[config.mk]
export PLATFORM = asap7
export DESIGN_NAME = enc83_seq
export DESIGN_NICKNAME = d
export VERILOG_FILES = /design/src/rtl/enc83_seq.sv
export SDC_FILE = /design/constraint.sdc
export NUM_CORES = 1
export LEC_CHECK = 0
export BUFFER_PORTS_ARGS = -buffer_cell BUFx2_ASAP7_75t_R
export CORE_ASPECT_RATIO = 1.2
export CORE_MARGIN = 1
export CORE_UTILIZATION = 55
export CORNER = BC
export DETAILED_ROUTE_END_ITERATION = 12
export PLACE_DENSITY = 0.8
export SYNTH_ARGS = -nofsm -noshare
export SYNTH_HDL_FRONTEND = slang
export SYNTH_SLANG_ARGS = --single-unit
[constraint.sdc]
# times in ps, capacitances in fF
create_clock -name clk -period 241 [get_ports clk]
set_input_delay 36.15 -clock clk [delete_from_list [all_inputs] [get_ports clk]]
set_output_delay 36.15 -clock clk [all_outputs]
set_load 3 [all_outputs]
[src/rtl/enc83_seq.sv]
// Sequential 8-to-3 encoder: captures a request vector on load and emits the index
// of every set bit, one per handshake, in priority order, then pulses done.
module enc83_seq #(
    parameter bit HIGH_FIRST = 1'b0
) (
    input  logic       clk,
    input  logic       rst,
    input  logic       en,
    input  logic       load,
    input  logic [7:0] in,
    output logic [2:0] out,
    output logic       out_valid,
    input  logic       out_ready,
    output logic       busy,
    output logic       done,
    output logic       none
);

    localparam int unsigned VEC_W = 8;
    localparam int unsigned IDX_W = 3;

    typedef enum logic [1:0] {
        IDLE = 2'd0,
        SCAN = 2'd1,
        DONE = 2'd2
    } state_t;

    state_t             state_q, state_d;
    logic [VEC_W-1:0]   pend_q, pend_d;
    logic               none_q, none_d;
    logic [IDX_W-1:0]   idx;
    logic [VEC_W-1:0]   idx_mask;

    // Priority encode of the pending bits; the winning end depends on HIGH_FIRST.
    always_comb begin
        idx = '0;
        if (HIGH_FIRST) begin
            for (int i = 0; i < int'(VEC_W); i++) begin
                if (pend_q[i]) idx = IDX_W'(i);
            end
        end else begin
            for (int i = int'(VEC_W) - 1; i >= 0; i--) begin
                if (pend_q[i]) idx = IDX_W'(i);
            end
        end
    end

    assign idx_mask = VEC_W'(1) << idx;

    always_ff @(posedge clk or posedge rst) begin
        if (rst) begin
            state_q <= IDLE;
            pend_q  <= '0;
            none_q  <= 1'b0;
        end else begin
            state_q <= state_d;
            pend_q  <= pend_d;
            none_q  <= none_d;
        end
    end

    // Next-state logic; nothing advances while en is low.
    always_comb begin
        state_d = state_q;
        pend_d  = pend_q;
        none_d  = none_q;
        if (en) begin
            unique case (state_q)
                IDLE: begin
                    if (load) begin
                        pend_d  = in;
                        none_d  = (in == '0);
                        state_d = (in == '0) ? DONE : SCAN;
                    end
                end
                SCAN: begin
                    if (out_ready) begin
                        pend_d = pend_q & ~idx_mask;
                        if ((pend_q & ~idx_mask) == '0) state_d = DONE;
                    end
                end
                DONE: begin
                    none_d  = 1'b0;
                    state_d = IDLE;
                end
                default: begin
                    state_d = IDLE;
                    pend_d  = '0;
                    none_d  = 1'b0;
                end
            endcase
        end
    end

    // Handshake and status outputs decode the registered state; en gates the pulses.
    always_comb begin
        out       = idx;
        out_valid = 1'b0;
        busy      = 1'b0;
        done      = 1'b0;
        none      = 1'b0;
        if (state_q != IDLE) busy = 1'b1;
        if (en && state_q == SCAN) out_valid = 1'b1;
        if (en && state_q == DONE) begin
            done = 1'b1;
            none = none_q;
        end
    end

endmodule
==> results of run 1 <==
==> per-stage QoR <==
stage | cell area (um^2) | cells | power, mW | util | setup WS, ps
finish | 17.20 | 181 | 0.6196 | 0.6860 | 27.92
detailed placement | 16.91 | 177 | 0.5698 | 0.6744 | 42.54
global route | 17.20 | 181 | 0.6361 | 0.6860 | 24.97
floorplan | 14.97 | 123 | 0.5321 | - | 64.33
CTS | 17.20 | 181 | 0.6167 | 0.6860 | 29.90
global placement | 16.91 | 177 | 0.5637 | 0.6744 | 44.57
==> report_power, final <==
group / internal [mW] / switching, mW / total [mW]
combinational: 0.210 / 0.199 / 0.409
sequential: 0.0994 / 0.0639 / 0.163
clock: 0.0220 / 0.0250 / 0.0471
total: 0.331 / 0.288 / 0.620
==> final cells by class <==
class	count	area [um^2]
inverters	15	0.7290
repair buffers	20	1.473
flip-flops and latches	11	4.170
well taps	40	1.166
multi-input cells	80	8.894
tie cells	11	0.4811
clock buffers	4	0.2916
fillers	151	7.873
==> worst max-delay path: stages (launching register included) <==
cell	delay (ps)
DFFASRHQNx1	64
INVx1	16
AO21x1	23
AO22x1	23
BUFx2	18
==> worst max-delay path by stage <==
stage	startpoint	end	depth (start not counted)	slack, ps
global placement	state_q[0]	pend_q[1]	5	45
floorplan	pend_q[3]	state_q[1]	5	64
global route	state_q[1]	none	4	25
detailed placement	state_q[0]	pend_q[1]	5	43
CTS	pend_q[7]	out[0]	4	30
finish	pend_q[7]	out[0]	4	28
==> kinds of logic after synthesis <==
group           share of synthesized area
compound gates                     0.2879
buf+inv                           0.09829
flops                              0.2869
other cells                      0.003009
simple gates                       0.3240
==> cells in the final DEF (no fill, tap or decap), types with 2 or more instances in the layout <==
cell         count
AND2x2           8
AND3x1           7
AND4x1           5
AO21x1          14
AO22x1           3
AO31x2           2
BUFx2           23
DFFASRHQNx1     11
INVx1           13
NAND2x1          8
NAND3x1          2
NOR2x1           3
OA21x2           7
OR3x1            4
OR4x1            4
TIEHIx1         11
==> sequential cells by signal, summed over array words and instances (netlist names) <==
register,count
none_q,1
pend_q,8
state_q,2
==> layer usage <==
metal | part of all wire | vias up
M1 | - | 447
M2 | 0.34 | 665
M3 | 0.52 | 96
M4 | 0.090 | 15
M5 | 0.050 | 0
M6 | 0 | 0
M7 | 0 | -
==> summary.md, run 1 <==
| Metric | Value |
|---|---|
| Routed M2 length | `about 110 um` |
| Wire length per cell | `1.779 um` |
| Synth unique cells | `33` |
| Worst hold path type | `input port to async pin` |
| Final Max Tran Viols | `0` |
| Worst rel slew slack | `0.7806` |
| WHS | `17.74 ps` |
| Antenna cells | `0` |
| Vias | `between 1,000 and 1,500` |
| Area Overhead vs Synth | `18.36%` |
| Vias in the first global route | `roughly 1,100` |
| Clock Latency Late Sink | `between 30 and 40 ps` |
| CP Max Fanout | `5` |
| Syn. warnings | `1` |
| M3 routed WL | `approximately 170 um` |
| Post-route antenna net violation count | `0` |
| Initial Utilization | `0.5796` |
| Endpoint type of the worst setup path | `output port` |
| CTS Root Cell | `BUFx2` |
| Endpoints failing hold | `0` |
| Seq cells post-synth | `11` |
| Fmax | `~4700 MHz` |
| DR iter-0 viols | `20` |
| Worst r2r src | `state_q[0]` |
| Crit path DAT | `between 150 and 200 ps` |
| First-pass GRT wire length | `between 500 and 600 um` |
| Synth Cell Area | `between 10 and 15 um^2` |
| Drt first pass iters | `2` |
| Peak VDD IR | `about 13 mV` |
| CTS tree | `built` |
| Critical path type | `flip-flop to output port` |
| Worst EP required | `205 ps` |
| Startpoint types | `flip-flop` |
| MaxCap Viol Count | `0` |
| Via density | `between 6 and 7` |
| R2r setup slk | `between 30 and 40 ps` |
| Resized cells post-CTS | `0` |
| Row cnt | `20` |
| Status | `finished, final reports clean` |
| Number of remaining DRC errors | `0` |
| Layout cell share with drive strength beyond 1 | `0.3475` |
| CORE AREA | `25.08 um^2` |
| I/O pin count | `20` |
| Least-Margin Pin Slew | `approximately 70 ps` |
| Most used routing layer | `M3` |
| All-layer global routing usage | `0.08051` |
| Min Tclk post-route | `approximately 210 ps` |
| Worst-path clk slew | `~18 ps` |
| PD cells | `roughly 36,000 nW/um^2` |
| Synth area leaders | `DFFASRHQNx1 29%, AO21x1 8.4%, OA21x2 4.9%` |
| Worst r2r dst | `pend_q[1]` |
| Hold-fix buffers, CTS | `0` |
| DP HPWL | `253.6 um` |
| Synth cell count leaders | `14 x AO21x1, 13 x INVx1, 11 x DFFASRHQNx1, 8 x AND2x2, 8 x NAND2x1` |
| RSZ-0062 raised after global routing | `false` |
| CTS Sinks | `11` |
| FFs w/ async S/R, synth | `1.000` |
| Gp weighted congestion | `around 0.52` |
| M4 WL post-DR | `about 29 um` |
| Cell with the most instances after synthesis | `AO21x1` |
| LEAKAGE | `between 9 and 10 nW` |
| Post-synthesis cell count | `between 100 and 150` |
| Setup_tns | `0 ps` |
| Biggest area consumer among synthesized cells | `DFFASRHQNx1` |
| CTS H-Tree Depth | `1` |
| Nets@finish | `roughly 160` |
| Share of the synthesized area in the top cell type | `0.2869` |
| Pin count of the biggest net entering global routing | `12` |
| R2R cell count | `5` |
| Top FF cell, synth | `DFFASRHQNx1` |
| DIE AREA | `51.08 um^2` |
| Total CTS buffers | `3` |
| Seq/Total Area, Yosys | `0.2869` |
| Post-CTS setup buffers | `0` |
| Routed wire length | `~320 um` |
| Clock buffer depth | `2` |
| Setup violators final | `0` |
| PortBufs | `19` |
| Routing usage on M3 | `0.1691` |
| Total congestion overflow | `0` |
| Clock Skew | `roughly 3.3 ps` |
| Chip height | `~7.6 um` |
| M4 Usage GRT | `0.02294` |
| M2 Use GR | `0.1620` |
| Die width | `roughly 6.7 um` |
| Final Cycle Share | `0.8842` |
| Mean Syn Cell Area | `0.1286 um^2` |
(Power assumes the default switching activity.)
==> run 2: changes to the inputs <==
Settings changed: ABC_AREA set to 1, CTS_CLUSTER_DIAMETER set to 30.
==> run 2 against run 1 <==
  * Synthesized area is 2.8% lower
  * Flip-flop and latch count unchanged
  * Sequential power decreased by 4%
  * First-iteration DRC count rose by 50%
  * Final cell count rose by 3.9%
  * Fmax shrank 2.4%
  * Critical endpoint is now pend_q[7]
  * Core utilization is 1.4 points higher
  * Register-to-register slack worse by 8 ps
  * Hold slack improved by 0.30 ps
==> summary.md, run 2 <==
| Metric | Value |
|---|---|
| Status | `finished, final reports clean` |
| Least-Margin Pin Slew | `68.81 ps` |
| Setup violators final | `0` |
| Chip height | `about 7.6 um` |
| Commonest non-fill, non-tap cells in the layout | `23 x BUFx2, 16 x INVx1` |
| DIE AREA | `approximately 50 um^2` |
| FF/Latch Area | `4.170 um^2` |
| Gp weighted congestion | `0.5184` |
| RSZ-0062 raised after global routing | `false` |
| Endpoints failing hold | `0` |
| First-pass GRT wire length | `between 400 and 500 um` |
| I/O pin count | `20` |
| Nets@finish | `162` |
| Wire length per cell | `around 1.5 um` |
| Crit-path slowest cell | `DFFASRHQNx1` |
| PD cells | `around 36,000 nW/um^2` |
| CTS Root Cell | `BUFx2` |
| Worst hold path type | `input port to async pin` |
| Seq/Total Area, Yosys | `0.2951` |
| Seq cells post-synth | `11` |
| Commonest non-fill, non-tap cell in the layout | `BUFx2` |
| Worst path cell trace | `INVx3, NOR2x1, INVx2, OAI21x1, AOI21x1, INVx3, AO21x1, OA22x2` |
| Vias in the first global route | `between 1,000 and 1,500` |
| CORE AREA | `approximately 25 um^2` |
| Clock Latency Late Sink | `30 ps` |
| Final core occ | `0.7000` |
| Largest regs | `pend_q (8), state_q (2), none_q (1)` |
| Fillers | `approximately 160` |
| Fmax | `roughly 4600 MHz` |
| CP Max Fanout | `8` |
| Slowest stage delay, CP | `62 ps` |
| Via density | `between 5 and 6` |
| Peak VDD IR | `around 11 mV` |
| Number of remaining DRC errors | `0` |
| Crit path DAT | `244 ps` |
| All-layer global routing usage | `0.07350` |
| Synth unique cells | `23` |
| Pin count of the biggest net entering global routing | `12` |
| Mean Syn Cell Area | `approximately 0.12 um^2` |
| FFs w/ async S/R, synth | `1.000` |
| Setup_tns | `0 ps` |
| Syn. warnings | `1` |
| Synth area leaders | `DFFASRHQNx1 30%, AOI21x1 7.4%, NAND2x1 6.8%` |
| Min Tclk post-route | `218.2 ps` |
| Hold-fix buffers, CTS | `0` |
| Post-CTS setup buffers | `0` |
| Synth cell count leaders | `16 x INVx1, 11 x DFFASRHQNx1, 11 x NAND2x1, 11 x NOR2x1, 9 x AOI21x1` |
| DP HPWL | `~240 um` |
| Share of the synthesized area in the top cell type | `0.2951` |
| Final Max Tran Viols | `0` |
| Resized cells post-CTS | `0` |
| Vias | `~1,100` |
| CTS Sinks | `11` |
| Area Overhead vs Synth | `22.81%` |
| PortBufs | `19` |
| Worst rel slew slack | `0.7850` |
| Post-synthesis cell count | `~120` |
| Clock buffer depth | `2` |
| Drt first pass iters | `2` |
| Routed wire length | `roughly 280 um` |
| Max reg flops | `8` |
| CTS H-Tree Depth | `1` |
| DR iter-0 viols | `30` |
| Critical path type | `flip-flop to flip-flop` |
| Total CTS buffers | `3` |
| Post-route antenna net violation count | `0` |
| Worst EP required | `267 ps` |
| Final Cycle Share | `0.9055` |
| Initial Utilization | `0.5700` |
| LEAKAGE | `roughly 8.4 nW` |
| Biggest area consumer among synthesized cells | `DFFASRHQNx1` |
| Endpoint type of the worst setup path | `flip-flop` |
| Clock Skew | `between 1.5 and 2 ps` |
| Top FF cell, synth | `DFFASRHQNx1` |
| Largest Register | `pend_q` |
| Worst-path clk slew | `16 ps` |
| CTS tree | `built` |
| Area of the multi-input gates | `around 8.6 um^2` |
| Total congestion overflow | `0` |
| Row cnt | `20` |
| Cell with the most instances after synthesis | `INVx1` |
| Die width | `roughly 6.6 um` |
| Top cell by count, worst path | `INVx3` |
| Synth Cell Area | `between 10 and 15 um^2` |
| Startpoint types | `flip-flop` |
| Antenna cells | `0` |
| Layout cell share with drive strength beyond 1 | `0.3243` |
| MaxCap Viol Count | `0` |
==> run 2: final timing paths <==
path                       slack (ps)          to  cells after the start       start
min in group clk                   21   pend_q[0]                      2       in[0]
hold / removal                     18  state_q[0]                      2         rst
setup / recovery                   23   pend_q[7]                      8  state_q[1]
hold reg to reg                    47      none_q                      2      none_q
setup reg to reg                   23   pend_q[7]                      8  state_q[1]
max in group asynchronous         209   pend_q[2]                      2         rst
==> run 2: layout make-up <==
class                           instances  share of cell area
Multi-Input combinational cell         79              0.4975
Tap cell                               40             0.06723
Timing Repair Buffer                   20             0.08487
Tie cell                               11             0.02773
Inverter                               23             0.06555
Clock buffer                            4             0.01681
Sequential cell                        11              0.2403
==> run 2: power by group <==
part           total [mW]  internal [mW]  switching, mW  leakage [nW]
logic               0.429          0.164          0.266          7.01
clock network      0.0457         0.0220         0.0237         0.174
registers           0.157          0.111         0.0466          1.26
total               0.633          0.297          0.336          8.45
==> run 2: stage by stage <==
| stage | worst slack (ps) | hold slack (ps) | total power [mW] | area [um^2] | cells |
|---|---|---|---|---|---|
| floorplan | 40.51 | 35.73 | 0.5307 | 14.57 | 125 |
| global placement | 32.39 | 46.81 | 0.5864 | 17.06 | 184 |
| detailed placement | 28.26 | 47.19 | 0.5897 | 17.06 | 184 |
| CTS | 25.77 | 19.57 | 0.6356 | 17.35 | 188 |
| global route | 17.33 | 19.41 | 0.6584 | 17.35 | 188 |
| finish | 22.78 | 18.04 | 0.6326 | 17.35 | 188 |
==> run 2: worst max-delay path: cells and delay by family (launching register included) <==
family / cells / cell delay (ps)
compound gates: 4 / 80
simple gates: 1 / 18
flops: 1 / 62
buf+inv: 3 / 50
==> run 2: logic make-up (layout without fill, tap and decap cells) <==
family | after synthesis | count (layout) | share of synthesized area
compound gates | 34 | 34 | 0.2776
buf+inv | 24 | 47 | 0.09082
flops | 11 | 11 | 0.2951
other cells | 1 | 11 | 0.003096
simple gates | 45 | 45 | 0.3333
==> run 2: routing by layer <==
metal  GRT usage  routed length, um  vias up
M7             0                  0        -
M6             0                  0        0
M5       0.02764                  7        0
M4       0.02852                 27        9
M3        0.1561                147       67
M2        0.1461                 94      581
M1             -                  -      431
==> run 3: changes to the inputs <==
Settings changed: BUFFER_PORTS_ARGS -buffer_cell BUFx2_ASAP7_75t_R to -buffer_cell BUFx4_ASAP7_75t_R, MAX_ROUTING_LAYER set to M5.
==> run 3 against run 2 <==
  * First-iteration DRC count is 73% lower
  * Hold slack better by 5.3 ps
  * Clock skew is 0.61 ps higher
  * Flip-flop and latch count unchanged
  * Non-clock buffer count did not move
  * Setup slack got worse by 0.94 ps
  * Sequential share of layout area down 0.95 points
==> summary.md, run 3 (synthesis gave the netlist of run 2 again) <==
| Metric | Value |
|---|---|
| Status | `finished, final reports clean` |
| Worst-path clk slew | `17 ps` |
| Worst r2r src | `state_q[1]` |
| Worst EP required | `~270 ps` |
| Vias in the first global route | `1,106` |
| Fmax | `~4600 MHz` |
| Post-CTS setup buffers | `0` |
| PD cells | `between 30,000 and 40,000 nW/um^2` |
| Area of the multi-input gates | `about 8.6 um^2` |
| Initial Utilization | `0.5700` |
| RSZ-0062 raised after global routing | `false` |
| MaxCap Viol Count | `0` |
| Commonest non-fill, non-tap cell in the layout | `BUFx4` |
| Post-route antenna net violation count | `0` |
| CTS tree | `built` |
| DIE AREA | `between 50 and 60 um^2` |
| CTS H-Tree Depth | `1` |
| Startpoint types | `flip-flop` |
| Largest regs | `pend_q (8), state_q (2), none_q (1)` |
| Total CTS buffers | `3` |
| Endpoints failing hold | `0` |
| Final Max Tran Viols | `0` |
| Max reg flops | `8` |
| Worst hold path type | `input port to async pin` |
| Number of remaining DRC errors | `0` |
| All-layer global routing usage | `0.09872` |
| FF/Latch Area | `~4.2 um^2` |
| Worst rel slew slack | `0.7847` |
| Routed wire length | `approximately 280 um` |
| First-pass GRT wire length | `roughly 480 um` |
| Least-Margin Pin Slew | `a little under 70 ps` |
| CP Buf/Inv Count | `3` |
| Min Tclk post-route | `219.2 ps` |
| CTS Root Cell | `BUFx2` |
| PortBufs | `19` |
| Routed M2 length | `about 95 um` |
| Die width | `6.626 um` |
| Row cnt | `20` |
| Via density | `approximately 5.7` |
| Gp weighted congestion | `0.5580` |
| Non-filler cells in the finished layout | `188` |
| CORE AREA | `about 25 um^2` |
| CTS Sinks | `11` |
| LEAKAGE | `between 9 and 10 nW` |
| Endpoint type of the worst setup path | `flip-flop` |
| Commonest non-fill, non-tap cells in the layout | `19 x BUFx4, 16 x INVx1` |
| Drt first pass iters | `2` |
| Critical path launch point | `state_q[1]` |
| CP Max Fanout | `8` |
| M3 routed WL | `148 um` |
| Fillers | `140` |
| Pin count of the biggest net entering global routing | `12` |
| Setup_tns | `0 ps` |
| Hold-fix buffers, CTS | `0` |
| Worst path cell trace | `INVx3, NOR2x1, INVx2, OAI21x1, AOI21x1, INVx3, AO21x1, OA22x2` |
| Vias | `1,070` |
| Clock Skew | `roughly 2.5 ps` |
| Top cell by count, worst path | `INVx3` |
| Clock Latency Late Sink | `around 30 ps` |
| Chip height | `approximately 7.6 um` |
| Nets@finish | `approximately 160` |
| Peak VDD IR | `about 13 mV` |
| Setup slack after layout | `21.84 ps` |
| Crit path DAT | `~240 ps` |
| Resized cells post-CTS | `0` |
| DR top layer | `M5` |
| Area Overhead vs Synth | `27.86%` |
| Antenna cells | `0` |
| Cell family with most CP delay | `compound AO/OA/AOI/OAI gates` |
| Cells after DPL | `~180` |
| Wire length per cell | `around 1.5 um` |
| Placement Setup Slack | `around 27 ps` |
| Crit-path slowest cell | `DFFASRHQNx1` |
| Largest Register | `pend_q` |
| M4 WL post-DR | `around 23 um` |
| Total congestion overflow | `0` |
| I/O pin count | `20` |
| Critical path type | `flip-flop to flip-flop` |
| Final Cycle Share | `0.9094` |
| DP HPWL | `245.4 um` |
| Slowest stage delay, CP | `62 ps` |
| Clock buffer depth | `2` |
| Setup violators final | `0` |
| Layout cell share with drive strength beyond 1 | `0.3243` |
| DR iter-0 viols | `8` |
run 3: cell types whose count changed in the layout (fill, tap and decap cells not counted):
cell | before | now
BUFx12 | 0 | 1
BUFx2 | 23 | 3
BUFx4 | 0 | 19
run 3: worst paths after layout:
check,cells past startpoint,to,slack [ps]
min in group clk,2,pend_q[0],26
max reg2reg,8,pend_q[3],22
min,2,state_q[0],23
max,8,pend_q[3],22
max in group asynchronous,2,pend_q[6],203
min reg2reg,2,none_q,47
run 3: area by class of cell:
class / instances / share of cell area
inverters: 23 / 0.06295
well taps: 40 / 0.06457
clock buffers: 4 / 0.02502
multi-input cells: 79 / 0.4778
repair buffers: 20 / 0.1122
flip-flops and latches: 11 / 0.2308
tie cells: 11 / 0.02663
run 3: where the power goes:
part / internal, mW / total [mW] / switching [mW]
combinational: 0.178 / 0.444 / 0.266
sequential: 0.111 / 0.157 / 0.0463
clock: 0.0445 / 0.0688 / 0.0243
run 3: through the flow:
| stage | power [mW] | hold WS, ps | utilization | cell area (um^2) |
|---|---|---|---|---|
| after floorplan | 0.5307 | 35.73 | - | 14.57 |
| final | 0.6702 | 23.33 | 0.7288 | 18.06 |
| after detailed placement | 0.6041 | 47.48 | 0.7106 | 17.61 |
| after global placement | 0.6021 | 46.78 | 0.7106 | 17.61 |
| after global routing | 0.6962 | 24.37 | 0.7288 | 18.06 |
| after CTS | 0.6730 | 23.95 | 0.7288 | 18.06 |
run 3: routing by layer:
metal	vias to the layer above	global-route usage
M1	431	-
M7	-	-
M3	61	0.1698
M2	568	0.1531
M6	0	-
M4	10	0.01815
M5	0	0.02345
